`config.mk`:
```
export PLATFORM = ihp-sg13g2
export DESIGN_NAME = pipelined_control_unit
export DESIGN_NICKNAME = d
export VERILOG_FILES = /design/src/rtl/mips_ctrl_pkg.sv /design/src/rtl/ctrl_decoder.sv /design/src/rtl/pipelined_control_unit.sv
export SDC_FILE = /design/constraint.sdc
export NUM_CORES = 1
export LEC_CHECK = 0
export BUFFER_PORTS_ARGS = -buffer_cell sg13g2_buf_4
export CAP_MARGIN = 20
export CORE_MARGIN = 20
export CORE_UTILIZATION = 47
export DETAILED_ROUTE_END_ITERATION = 16
export MAX_ROUTING_LAYER = Metal4
export PLACE_DENSITY_LB_ADDON = 0.25
export SYNTH_ARGS = -nofsm -noshare
export SYNTH_HDL_FRONTEND = slang
export SYNTH_HIERARCHICAL = 1
export SYNTH_SLANG_ARGS = --single-unit
```
`constraint.sdc`:
```
create_clock -name clk -period 1.3 [get_ports clk]
set_input_delay 0.065 -clock clk [delete_from_list [all_inputs] [get_ports clk]]
set_output_delay 0.065 -clock clk [all_outputs]
set_load 0.005 [all_outputs]
```
`src/rtl/mips_ctrl_pkg.sv`:
```
// Shared decode constants and the ID/EX control bundle for the pipelined MIPS control unit.
package mips_ctrl_pkg;

  localparam logic [5:0] OP_RTYPE = 6'b000000;
  localparam logic [5:0] OP_NOP   = 6'b000001;
  localparam logic [5:0] OP_J     = 6'b000010;
  localparam logic [5:0] OP_BEQ   = 6'b000100;
  localparam logic [5:0] OP_BNE   = 6'b000101;
  localparam logic [5:0] OP_ADDI  = 6'b001000;
  localparam logic [5:0] OP_SLTI  = 6'b001010;
  localparam logic [5:0] OP_ANDI  = 6'b001100;
  localparam logic [5:0] OP_ORI   = 6'b001101;
  localparam logic [5:0] OP_LW    = 6'b100011;
  localparam logic [5:0] OP_SW    = 6'b101011;

  localparam logic [5:0] FN_ADD = 6'b100000;
  localparam logic [5:0] FN_SUB = 6'b100010;
  localparam logic [5:0] FN_AND = 6'b100100;
  localparam logic [5:0] FN_OR  = 6'b100101;
  localparam logic [5:0] FN_SLT = 6'b101010;

  typedef enum logic [2:0] {
    ALU_AND = 3'd0,
    ALU_OR  = 3'd1,
    ALU_ADD = 3'd2,
    ALU_SUB = 3'd3,
    ALU_SLT = 3'd4
  } alu_cmd_e;

  typedef enum logic [1:0] {
    BR_NONE = 2'd0,
    BR_JUMP = 2'd1,
    BR_BNE  = 2'd2,
    BR_BEZ  = 2'd3
  } br_cmd_e;

  typedef struct packed {
    logic     mem_read;
    logic     mem_write;
    logic     reg_write;
    logic     alu_src;
    logic     is_br;
    logic     is_imm;
    logic     store_or_branch;
    alu_cmd_e alu_cmd;
    br_cmd_e  br_cmd;
  } ctrl_t;

  localparam ctrl_t CTRL_BUBBLE = '0;

endpackage

```
`src/rtl/ctrl_decoder.sv`:
```
// Combinational opcode/funct decode: control bundle, write-back register,
// whether Rt is read as a source, and an illegal-instruction flag.
module ctrl_decoder
  import mips_ctrl_pkg::*;
#(
  parameter int REG_ADDR_W = 5,
  parameter bit EN_IMM_ALU = 1'b1
) (
  input  logic [5:0]            opcode,
  input  logic [5:0]            funct,
  input  logic [REG_ADDR_W-1:0] rt,
  input  logic [REG_ADDR_W-1:0] rd,
  output ctrl_t                 ctrl,
  output logic [REG_ADDR_W-1:0] dest,
  output logic                  uses_rt,
  output logic                  illegal
);

  always_comb begin
    ctrl    = CTRL_BUBBLE;
    dest    = '0;
    uses_rt = 1'b0;
    illegal = 1'b0;
    case (opcode)
      OP_LW: begin
        ctrl.mem_read        = 1'b1;
        ctrl.reg_write       = 1'b1;
        ctrl.is_imm          = 1'b1;
        ctrl.alu_src         = 1'b1;
        ctrl.store_or_branch = 1'b1;
        ctrl.alu_cmd         = ALU_ADD;
        dest                 = rt;
      end
      OP_SW: begin
        ctrl.mem_write       = 1'b1;
        ctrl.is_imm          = 1'b1;
        ctrl.alu_src         = 1'b1;
        ctrl.store_or_branch = 1'b1;
        ctrl.alu_cmd         = ALU_ADD;
        uses_rt              = 1'b1;
      end
      OP_J: begin
        ctrl.br_cmd  = BR_JUMP;
        ctrl.is_br   = 1'b1;
        ctrl.is_imm  = 1'b1;
        ctrl.alu_src = 1'b1;
      end
      OP_BEQ: begin
        ctrl.br_cmd  = BR_BEZ;
        ctrl.is_br   = 1'b1;
        ctrl.is_imm  = 1'b1;
        ctrl.alu_src = 1'b1;
        uses_rt      = 1'b1;
      end
      OP_BNE: begin
        ctrl.br_cmd          = BR_BNE;
        ctrl.is_br           = 1'b1;
        ctrl.is_imm          = 1'b1;
        ctrl.alu_src         = 1'b1;
        ctrl.store_or_branch = 1'b1;
        uses_rt              = 1'b1;
      end
      OP_NOP: ;
      OP_RTYPE: begin
        uses_rt        = 1'b1;
        ctrl.reg_write = 1'b1;
        dest           = rd;
        case (funct)
          FN_ADD:  ctrl.alu_cmd = ALU_ADD;
          FN_SUB:  ctrl.alu_cmd = ALU_SUB;
          FN_AND:  ctrl.alu_cmd = ALU_AND;
          FN_OR:   ctrl.alu_cmd = ALU_OR;
          FN_SLT:  ctrl.alu_cmd = ALU_SLT;
          default: begin
            ctrl    = CTRL_BUBBLE;
            dest    = '0;
            illegal = 1'b1;
          end
        endcase
      end
      OP_ADDI, OP_ANDI, OP_ORI, OP_SLTI: begin
        if (EN_IMM_ALU) begin
          ctrl.reg_write = 1'b1;
          ctrl.is_imm    = 1'b1;
          ctrl.alu_src   = 1'b1;
          dest           = rt;
          case (opcode)
            OP_ANDI: ctrl.alu_cmd = ALU_AND;
            OP_ORI:  ctrl.alu_cmd = ALU_OR;
            OP_SLTI: ctrl.alu_cmd = ALU_SLT;
            default: ctrl.alu_cmd = ALU_ADD;
          endcase
        end else begin
          illegal = 1'b1;
        end
      end
      default: illegal = 1'b1;
    endcase
  end

endmodule

```
`src/rtl/pipelined_control_unit.sv`:
```
// ID-stage control: decode into the ID/EX control register, load-use hazard
// detection and a stall FSM that injects LOAD_STALL bubbles per hazard.
module pipelined_control_unit
  import mips_ctrl_pkg::*;
#(
  parameter int REG_ADDR_W = 5,
  parameter int ALU_OP_W   = 3,
  parameter int LOAD_STALL = 1,
  parameter bit EN_IMM_ALU = 1'b1
) (
  input  logic                  clk,
  input  logic                  Rst,
  input  logic [5:0]            Opcode,
  input  logic [5:0]            Function,
  input  logic [REG_ADDR_W-1:0] IdRs,
  input  logic [REG_ADDR_W-1:0] IdRt,
  input  logic [REG_ADDR_W-1:0] IdRd,
  input  logic                  IdValid,
  input  logic                  Flush,
  output logic                  Stall,
  output logic                  ExMemRead,
  output logic                  ExMemWrite,
  output logic                  ExRegWrite,
  output logic                  ExALUSrc,
  output logic                  ExIsBr,
  output logic                  ExIsImm,
  output logic                  ExStoreOrBranch,
  output logic [ALU_OP_W-1:0]   ExALUOprand,
  output logic [1:0]            ExBranchCommand,
  output logic [REG_ADDR_W-1:0] ExDest,
  output logic                  ExValid,
  output logic                  IllegalOp
);

  typedef enum logic {S_IDLE, S_STALL} state_e;

  // First hazard cycle is spent in IDLE, so the counter covers the remaining LOAD_STALL-1.
  localparam logic [1:0] STALL_RELOAD = (LOAD_STALL > 1) ? 2'(LOAD_STALL - 2) : 2'd0;

  state_e                state;
  logic [1:0]            cnt;
  ctrl_t                 ex_ctrl;
  logic [REG_ADDR_W-1:0] ex_dest;
  logic                  ex_valid;
  logic                  illegal_op;

  ctrl_t                 dec_ctrl;
  ctrl_t                 ld_ctrl;
  logic [REG_ADDR_W-1:0] dec_dest;
  logic                  dec_uses_rt;
  logic                  dec_illegal;
  logic                  hazard;

  ctrl_decoder #(
    .REG_ADDR_W (REG_ADDR_W),
    .EN_IMM_ALU (EN_IMM_ALU)
  ) u_decoder (
    .opcode  (Opcode),
    .funct   (Function),
    .rt      (IdRt),
    .rd      (IdRd),
    .ctrl    (dec_ctrl),
    .dest    (dec_dest),
    .uses_rt (dec_uses_rt),
    .illegal (dec_illegal)
  );

  always_comb begin
    ld_ctrl           = dec_ctrl;
    ld_ctrl.reg_write = dec_ctrl.reg_write & (dec_dest != '0);
  end

  assign hazard = ex_valid & ex_ctrl.mem_read & (ex_dest != '0) & IdValid &
                  ((ex_dest == IdRs) | (dec_uses_rt & (ex_dest == IdRt)));

  assign Stall = ~Flush & ((state == S_STALL) | hazard);

  // Every path loads a bubble by default; only a clean IDLE issue overrides it.
  always_ff @(posedge clk or negedge Rst) begin
    if (!Rst) begin
      ex_ctrl    <= CTRL_BUBBLE;
      ex_dest    <= '0;
      ex_valid   <= 1'b0;
      illegal_op <= 1'b0;
      state      <= S_IDLE;
      cnt        <= '0;
    end else begin
      ex_ctrl    <= CTRL_BUBBLE;
      ex_dest    <= '0;
      ex_valid   <= 1'b0;
      illegal_op <= 1'b0;
      if (Flush) begin
        state <= S_IDLE;
        cnt   <= '0;
      end else begin
        case (state)
          S_IDLE: begin
            if (hazard) begin
              if (LOAD_STALL > 1) begin
                state <= S_STALL;
                cnt   <= STALL_RELOAD;
              end
            end else if (IdValid && dec_illegal) begin
              illegal_op <= 1'b1;
            end else begin
              ex_ctrl  <= ld_ctrl;
              ex_dest  <= dec_dest;
              ex_valid <= IdValid;
            end
          end
          S_STALL: begin
            if (cnt == '0) state <= S_IDLE;
            else           cnt   <= cnt - 2'd1;
          end
          default: begin
            state <= S_IDLE;
            cnt   <= '0;
          end
        endcase
      end
    end
  end

  assign ExMemRead       = ex_ctrl.mem_read;
  assign ExMemWrite      = ex_ctrl.mem_write;
  assign ExRegWrite      = ex_ctrl.reg_write;
  assign ExALUSrc        = ex_ctrl.alu_src;
  assign ExIsBr          = ex_ctrl.is_br;
  assign ExIsImm         = ex_ctrl.is_imm;
  assign ExStoreOrBranch = ex_ctrl.store_or_branch;
  assign ExALUOprand     = ALU_OP_W'(ex_ctrl.alu_cmd);
  assign ExBranchCommand = ex_ctrl.br_cmd;
  assign ExDest          = ex_dest;
  assign ExValid         = ex_valid;
  assign IllegalOp       = illegal_op;

endmodule

```
==> impl_metrics.csv, run 1 <==
group,metric,value,unit
detailed_routing,wl,5830,µm
finish,drive_above_1_share,0.298,
timing,finalCriticalPeriod,1.25,ns
detailed_routing,wl_per_cell,22.3,µm
critical_path,critical_path_class,"reg2out",
timing,setup_viol,0,
power_and_ir_drop,ir_worst_vdd,2.14,mV
timing,finalCritPeriodShare,0.965,
worst_hold_path,hold_path_class,"in2reg",
clock_tree,clockRootBuffer,"buf_4",
logic_synthesis,postSynthAreaPerCell,14.4,µm²
logic_synthesis,ys_ff_latch,22,
clock_tree,cts_inserted_buffers,5,
timing,skew,0.00291,ns
critical_path,critPathSlowestCell,"dfrbpq_2",
finish,design_area,3550,µm²
global_route,antenna_found_initial,0,
global_route,grt_util_metal2,0.169,
critical_path,reg2regPathDepth,7,
placement,place_area,3400,µm²
worst_hold_path,whs_path_depth,2,
floorplanning,initial_utilization,0.489,
timing,drv_fanout,0,
floorplanning,core_area,5340,µm²
global_route,grt_pass1_vias,1475,
floorplanning,ioPinCount,51,
critical_path,crit_chain,"xor2_1 > nor4_2 > a22oi_1 > buf_2 > o21ai_1 > nor2b_2 > buf_4",
clock_tree,htree_levels,2,
finish,layout.nets,293,
critical_path,slowest_delay,0.21,ns
detailed_routing,dr_total_vias,1410,
detailed_routing,drc,0,
logic_synthesis,synthCells,182,
clock_tree,clock_sinks,22,
floorplanning,die_h,115,µm
global_route,grt_use_metal3,0.0934,
critical_path,cp_max_fo,4,
floorplanning,rows,19,
finish,final_common_cell,"buf_4",
clock_tree,cts_tree,"done",
timing,finalHoldViolCount,0,
timing,final_max_slew_viol_count,0,
logic_synthesis,synth-main-ff-cell,"dfrbpq_1",
run,maxCapViolations,0,
power_and_ir_drop,p_leak,135,nW
critical_path,reg2reg_to,"ExBranchCommand[1]",
timing,max_freq,0.797,GHz
logic_synthesis,synthesis.nets,213,
logic_synthesis,yosys_warnings,4,
logic_synthesis,ys_seq_area_frac,0.413,
critical_path,critPathTopFamily,"simple AND/OR/NAND/NOR gates",
global_route,metal4_usage,0,
logic_synthesis,yosysUniqueCellTypes,30,
power_and_ir_drop,power_density,394,nW/µm²
clock_tree,cts-hold-fix-buffers,0,
global_route,grt_pass1_wl,9010,µm
timing,setup_slack,0.0454,ns
clock_tree,clock_latency,0.19,ns
detailed_routing,ant_nets,0,
clock_tree,cts_buffer_depth,2,
placement,place_ws,-0.0648,ns
timing,rsz0062_at_grt,"true",
critical_path,critPathLaunchType,"flip-flop",
detailed_routing,first_iter_violations,78,
critical_path,critPathCaptureType,"output pin",
floorplanning,nWellTaps,0,
worst_hold_path,holdPathEnd,"cnt[0]",
placement,io_buffers,50,
critical_path,worstReg2RegStart,"ExDest[4]",
placement,hpwl,4940,µm
timing,max_slew_margin,0.898,
outcome,status,"completed",
logic_synthesis,synth_top_area_cell,"dfrbpq_1",
global_route,top_usage_layer,"Metal2",
detailed_routing,vias_per_cell,5.38,
global_route,grtUsageTotal,0.0880,
floorplanning,die_area,13100,µm²
clock_tree,clkTransAtPathRegs,0.04,ns
critical_path,cp_data_arrival_time,1.19,ns
global_route,grt_start_max_net_pins,9,
critical_path,crit_required,1.24,ns
worst_hold_path,min_from,"Flush",
finish,area_delta_synth_final,35.8,%
finish,layout_common_cells,"57 x buf_4, 29 x buf_1, 28 x inv_1, 19 x o21ai_1",
detailed_routing,dr.pass1.iters,4,
critical_path,r2r_slack,0.09,ns
finish,n_antenna_cell,0,
logic_synthesis,synth_top_area_share,0.413,
global_route,grt_overflow,0,
logic_synthesis,syn_area,2610,µm²
timing,tightest_slew,0.256,ns
critical_path,path_buf_inv,2,
logic_synthesis,synth.area.top_cells,"dfrbpq_1 41%, o21ai_1 6.6%, xor2_1 5.6%",
placement,place_congestion,0.678,
floorplanning,die_w,115,µm
-- cells in the mapped netlist (3+ instances only) --
cell	n
nand4_1	3
nor3_1	8
buf_4	3
nor2b_1	11
nor4_1	6
nand2b_1	5
nor2_2	10
xnor2_1	3
nor2_1	19
a21oi_1	7
buf_1	4
dfrbpq_1	22
or2_1	6
a22oi_1	3
xor2_1	10
o21ai_1	19
inv_1	26
-- repair_timing --
item | 4_1_cts | 5_1_grt
setup buffers | 1 | 5
gates cloned | 0 | 0
gates resized for setup | 2 | 6
endpoints found under the setup margin | 1 | 15
pin swaps | 1 | 5
-- flip-flops by register name, summed over array words and instances, names as in the netlist, 2 cells and up --
name and flops:
ExALUOprand 3, ExBranchCommand 2, ExDest 5, cnt 2
-- how the worst max path moves through the flow --
| stage | from | to | slack [ns] | depth (start not counted) |
|---|---|---|---|---|
| after global placement | Opcode[5] | ExALUOprand[0] | -0.04 | 11 |
| final | ExDest[4] | Stall | 0.05 | 7 |
| after detailed placement | Opcode[5] | ExBranchCommand[1] | -0.06 | 11 |
| after floorplan | Opcode[3] | ExDest[0] | 0.02 | 12 |
| after CTS | ExDest[2] | Stall | 0.006 | 7 |
| after global routing | ExDest[4] | Stall | -0.04 | 7 |
-- per-layer routing --
layer / routed length, µm / part of all wire / vias up
Metal1: - / - / 767
Metal2: 3320 / 0.57 / 620
Metal3: 2340 / 0.40 / 23
Metal4: 168 / 0.029 / 0
Metal5: 0 / 0 / -
-- logic make-up (layout without fill, tap and decap cells) --
family          count (synthesis)  in the layout  share of synthesized area
compound gates                 30             30                      0.108
xor+xnor                       13             13                     0.0722
buf+inv                        36            116                      0.112
flops                          22             22                      0.413
simple gates                   81             81                      0.296
-- layout make-up --
class,count,area [µm²]
clock buffer,5,72.6
clock inverter,2,10.9
fill,287,1800
inverter,26,142
multi-input combinational,124,1250
sequential,22,1090
timing repair buffer,83,983
-- through the flow --
stage / setup TNS [ns] / util / std cells / hold WS [ns] / power [W]
2_1_floorplan: 0 / - / 182 / 0.121 / 0.00103
3_3_place_gp: -0.418 / 0.636 / 249 / 0.212 / 0.00111
3_5_place_dp: -0.799 / 0.636 / 249 / 0.218 / 0.00112
4_1_cts: 0 / 0.654 / 257 / 0.0139 / 0.00140
5_1_grt: -0.0508 / 0.664 / 262 / 0.00897 / 0.00145
6_report: 0 / 0.664 / 262 / 0.0206 / 0.00140
-- power by group --
part / switching, W / internal [W]
clock: 0.000141 / 0.000146
sequential: 0.00000232 / 0.000923
combinational: 0.0000869 / 0.0000991
total: 0.000230 / 0.00117
-- worst reg2reg max path: cells and delay by family, from the launching register on --
kind            cells  stage delay [ns]
flops               1             0.21
simple gates        2             0.21
compound gates      2             0.30
xor+xnor            1             0.11
buf+inv             2             0.28
(Power assumes the default switching activity.)
==> run 2: changes to the inputs <==
PLACE_DENSITY = 0.74   (was not set)
PLACE_DENSITY_LB_ADDON = not set   (was 0.25)
==> impl_metrics.csv, run 2 (same netlist as run 1, synthesis figures left out) <==
group,metric,value,unit
outcome,status,"completed",
worst_hold_path,min_from,"Flush",
clock_tree,clkTransAtPathRegs,0.04,ns
finish,layout.nets,290,
critical_path,worstReg2RegStart,"ExDest[1]",
finish,n_antenna_cell,0,
power_and_ir_drop,power.share.sequential,0.661,
floorplanning,die_w,115,µm
critical_path,cp_data_arrival_time,1.17,ns
detailed_routing,drc,0,
worst_hold_path,holdPathEnd,"cnt[0]",
timing,drv_fanout,0,
power_and_ir_drop,power_density,397,nW/µm²
finish,final_cell_count_no_fill,259,
clock_tree,clock_latency,0.19,ns
critical_path,slowest_delay,0.21,ns
placement,place_area,3390,µm²
clock_tree,clockRootBuffer,"buf_4",
critical_path,critPathLaunchType,"flip-flop",
finish,largest_reg_flops,5,
critical_path,critPathCaptureType,"output pin",
critical_path,crit_chain,"xor2_1 > nor4_2 > a22oi_1 > buf_2 > o21ai_1 > nor2b_2 > buf_8",
detailed_routing,wl,5860,µm
power_and_ir_drop,p_leak,136,nW
placement,io_buffers,50,
detailed_routing,wl_per_cell,22.6,µm
global_route,grtUsageTotal,0.0911,
global_route,grt_start_max_net_pins,9,
timing,finalCriticalPeriod,1.23,ns
timing,max_freq,0.810,GHz
clock_tree,cts_inserted_buffers,5,
finish,drive_above_1_share,0.297,
critical_path,critPathSlowestCell,"dfrbpq_2",
timing,finalCritPeriodShare,0.950,
timing,skew,0.00162,ns
timing,tightest_slew,0.271,ns
placement,place_congestion,0.682,
power_and_ir_drop,power_frac_comb,0.133,
floorplanning,die_area,13100,µm²
timing,final_max_slew_viol_count,0,
critical_path,reg2reg_to,"ExBranchCommand[1]",
detailed_routing,dr.pass1.iters,4,
timing,max_slew_margin,0.892,
detailed_routing,ant_nets,0,
power_and_ir_drop,ir_worst_vdd,4.18,mV
floorplanning,initial_utilization,0.489,
clock_tree,cts_tree,"done",
timing,setup_slack,0.0656,ns
clock_tree,clock_sinks,22,
power_and_ir_drop,totalPowerFinal,0.00140,W
placement,hpwl,4980,µm
placement,place_ws,-0.0625,ns
finish,layout_common_cells,"54 x buf_4, 28 x inv_1, 27 x buf_1, 19 x nor2_1, 19 x o21ai_1",
floorplanning,die_h,115,µm
critical_path,reg2regPathDepth,7,
floorplanning,core_area,5340,µm²
global_route,antenna_found_initial,0,
run,maxCapViolations,0,
critical_path,path_buf_inv,2,
global_route,grt_pass1_vias,1512,
power_and_ir_drop,clkPwrFrac,0.206,
global_route,grt_overflow,0,
power_and_ir_drop,intPower,0.00117,W
global_route,grt_pass1_wl,9480,µm
worst_hold_path,whs_path_depth,2,
finish,design_area,3520,µm²
detailed_routing,first_iter_violations,108,
floorplanning,ioPinCount,51,
worst_hold_path,hold_path_class,"in2reg",
critical_path,worstSetupPathDepth,7,
clock_tree,cts_buffer_depth,2,
detailed_routing,vias_per_cell,5.59,
clock_tree,htree_levels,2,
critical_path,crit_required,1.24,ns
timing,finalHoldViolCount,0,
finish,final_common_cell,"buf_4",
finish,area_delta_synth_final,34.9,%
critical_path,critical_path_class,"reg2out",
critical_path,critPathTopFamily,"simple AND/OR/NAND/NOR gates",
critical_path,cp_max_fo,4,
power_and_ir_drop,power.net_switching,0.000234,W
power_and_ir_drop,switching_share,0.167,
detailed_routing,dr_total_vias,1449,
timing,setup_viol,0,
critical_path,r2r_slack,0.11,ns
placement,dp_cells,249,
floorplanning,nWellTaps,0,
floorplanning,rows,19,
run 2: worst max path at each step:
stage | slack, ns | end | startpoint
2_1_floorplan | 0.02 | ExDest[0] | Opcode[3]
3_3_place_gp | 0.04 | ExBranchCommand[1] | Opcode[5]
3_5_place_dp | -0.06 | ExBranchCommand[1] | Opcode[5]
4_1_cts | 0.009 | Stall | ExDest[2]
5_1_grt | -0.01 | Stall | ExDest[1]
6_report | 0.07 | Stall | ExDest[1]
run 2: repair_timing:
action,4_1_cts,5_1_grt
hold buffers,0,0
gates cloned,0,0
pin swaps,0,7
resized for setup,1,8
setup buffers,0,3
endpoints found under the setup margin,1,1
run 2: worst reg2reg max path: stages, from the launching register on:
cell	delay [ns]
dfrbpq_2	0.21
xor2_1	0.11
nor4_2	0.16
a22oi_1	0.10
buf_1	0.10
o21ai_1	0.14
buf_2	0.19
nor2_1	0.06
run 2: power by group through the flow:
| stage | combinational (W) | clock, W | sequential (W) |
|---|---|---|---|
| 6_report | 0.000186 | 0.000288 | 0.000925 |
| 3_5_place_dp | 0.000183 | 0 | 0.000936 |
| 5_1_grt | 0.000203 | 0.000319 | 0.000924 |
| 3_3_place_gp | 0.000176 | 0 | 0.000935 |
| 4_1_cts | 0.000183 | 0.000294 | 0.000924 |
| 2_1_floorplan | 0.0000912 | 0 | 0.000936 |
run 2: per-layer routing:
metal / vias up / track usage / wire length (µm)
Metal3: 15 / 0.0954 / 2410
Metal5: - / - / 0
Metal2: 672 / 0.177 / 3360
Metal1: 762 / - / -
Metal4: 0 / 0 / 83
run 2: area by class of cell:
class	count	area [µm²]
clock buffers	5	72.6
repair buffers	80	958
fillers	286	1820
clock inverters	2	10.9
flip-flops and latches	22	1090
multi-input cells	124	1260
inverters	26	142
run 2: stage by stage:
step | TNS (ns) | hold WS [ns] | util
6_report | 0 | 0.0215 | 0.659
5_1_grt | -0.0106 | 0.0131 | 0.659
4_1_cts | 0 | 0.0146 | 0.650
3_5_place_dp | -0.363 | 0.214 | 0.634
3_3_place_gp | 0 | 0.212 | 0.634
2_1_floorplan | 0 | 0.121 | -
==> run 3: changes to the inputs <==
PLACE_DENSITY = 0.73   (was 0.74)
==> impl_metrics.csv, run 3 (same netlist as run 1, synthesis figures left out) <==
group,metric,value,unit
power_and_ir_drop,intPower,0.00116,W
critical_path,cp_max_fo,4,
floorplanning,nWellTaps,0,
clock_tree,cts_inserted_buffers,5,
floorplanning,core_area,5340,µm²
detailed_routing,first_iter_violations,120,
floorplanning,die_h,115,µm
global_route,grtUsageTotal,0.0845,
placement,hpwl,4800,µm
critical_path,crit_required,1.24,ns
power_and_ir_drop,switching_share,0.167,
timing,tightest_slew,0.271,ns
critical_path,cp_data_arrival_time,1.17,ns
worst_hold_path,hold_path_class,"in2reg",
clock_tree,clkTransAtPathRegs,0.04,ns
run,maxCapViolations,0,
power_and_ir_drop,power_density,404,nW/µm²
timing,setup_slack,0.0635,ns
detailed_routing,wl,5670,µm
finish,n_antenna_cell,0,
critical_path,reg2reg_to,"ExBranchCommand[0]",
finish,multi_input_area,1250,µm²
critical_path,r2r_slack,0.19,ns
timing,max_freq,0.809,GHz
floorplanning,die_w,115,µm
worst_hold_path,holdPathEnd,"state",
finish,design_area,3450,µm²
clock_tree,clock_sinks,22,
power_and_ir_drop,ir_worst_vdd,2.80,mV
critical_path,critPathLaunch,"ExDest[0]",
placement,io_buffers,50,
finish,nFillCells,277,
finish,final_common_cell,"buf_4",
critical_path,critPathLaunchType,"flip-flop",
timing,drv_fanout,0,
worst_hold_path,min_from,"Flush",
timing,max_slew_margin,0.892,
finish,drive_above_1_share,0.303,
global_route,grt_pass1_vias,1433,
detailed_routing,drc,0,
critical_path,critical_path_class,"reg2out",
power_and_ir_drop,totalPowerFinal,0.00140,W
floorplanning,ioPinCount,51,
clock_tree,cts-hold-fix-buffers,0,
clock_tree,htree_levels,2,
detailed_routing,vias_per_cell,5.64,
timing,skew,0.00258,ns
critical_path,reg2regPathDepth,6,
placement,place_ws,-0.0533,ns
global_route,antenna_found_initial,0,
placement,place_congestion,0.679,
finish,layout_common_cells,"55 x buf_4, 28 x inv_1, 19 x nor2_1, 19 x o21ai_1",
finish,layout.nets,282,
worst_hold_path,whs_path_depth,2,
detailed_routing,dr_total_vias,1416,
global_route,grt_start_max_net_pins,9,
timing,setup_viol,0,
clock_tree,clockRootBuffer,"buf_4",
floorplanning,initial_utilization,0.489,
finish,largest_reg_flops,5,
timing,finalHoldViolCount,0,
critical_path,critPathCaptureType,"output pin",
power_and_ir_drop,clkPwrFrac,0.208,
power_and_ir_drop,p_leak,141,nW
floorplanning,rows,19,
timing,finalCriticalPeriod,1.24,ns
detailed_routing,wl_per_cell,22.6,µm
power_and_ir_drop,power.net_switching,0.000233,W
critical_path,worstReg2RegStart,"ExDest[0]",
outcome,status,"completed",
detailed_routing,ant_nets,0,
power_and_ir_drop,power.share.sequential,0.663,
clock_tree,clock_latency,0.19,ns
clock_tree,cts_buffer_depth,2,
clock_tree,cts_tree,"done",
finish,regArea,1090,µm²
timing,rsz0062_at_grt,"true",
timing,final_max_slew_viol_count,0,
finish,area_delta_synth_final,32.0,%
timing,finalCritPeriodShare,0.951,
detailed_routing,dr.pass1.iters,4,
floorplanning,die_area,13100,µm²
placement,place_area,3350,µm²
power_and_ir_drop,power_frac_comb,0.129,
global_route,grt_pass1_wl,8810,µm
global_route,grt_overflow,0,
run 3: cell types whose count changed in the layout (fill, tap and decap cells not counted), sizes merged:
cell  before  now
buf       85   77
run 3: routing by layer:
| layer | global-route usage | wire length (µm) | vias to the layer above |
|---|---|---|---|
| Metal1 | - | - | 743 |
| Metal2 | 0.152 | 3060 | 625 |
| Metal3 | 0.0948 | 2380 | 48 |
| Metal4 | 0.00300 | 226 | 0 |
| Metal5 | - | 0 | - |
run 3: cell type report:
class	count	share of cell area
Multi-Input combinational cell	124	0.361
Sequential cell	22	0.315
Timing Repair Buffer	72	0.259
Inverter	26	0.0410
Clock buffer	5	0.0210
Clock inverter	2	0.00316
run 3: metrics by stage:
step                      instances  hold slack [ns]  utilization  setup TNS, ns
final                           251           0.0244        0.646              0
after global routing            251           0.0144        0.646       -0.00854
after CTS                       250           0.0173        0.642              0
after detailed placement        243            0.218        0.626         -0.182
after global placement          243            0.212        0.626              0
after floorplan                 182            0.121            -              0
run 3: repair_timing:
item,in CTS,in global routing
resized for setup,0,6
setup endpoints to repair,0,1
hold endpoints to repair,0,0
setup buffers,0,1
run 3: critical path, cell delays in order, from the launching register on:
cell and delay, ns:
dfrbpq_2 0.21, xor2_1 0.11, nor4_2 0.16, a22oi_1 0.10, buf_2 0.11, o21ai_1 0.08
nor2b_2 0.12, buf_4 0.09
run 3: power by group through the flow:
stage	Combinational [W]	Clock, W	Sequential (W)
floorplan	0.0000912	0	0.000936
global placement	0.000172	0	0.000935
detailed placement	0.000178	0	0.000936
CTS	0.000179	0.000298	0.000924
global route	0.000195	0.000327	0.000924
finish	0.000180	0.000291	0.000925
run 3: how the worst max path moves through the flow:
| stage | endpoint | slack (ns) | depth (start not counted) |
|---|---|---|---|
| 2_1_floorplan | ExDest[0] | 0.02 | 12 |
| 3_3_place_gp | ExBranchCommand[0] | 0.02 | 10 |
| 3_5_place_dp | ExBranchCommand[0] | -0.05 | 10 |
| 4_1_cts | Stall | 0.01 | 7 |
| 5_1_grt | Stall | -0.009 | 7 |
| 6_report | Stall | 0.06 | 7 |
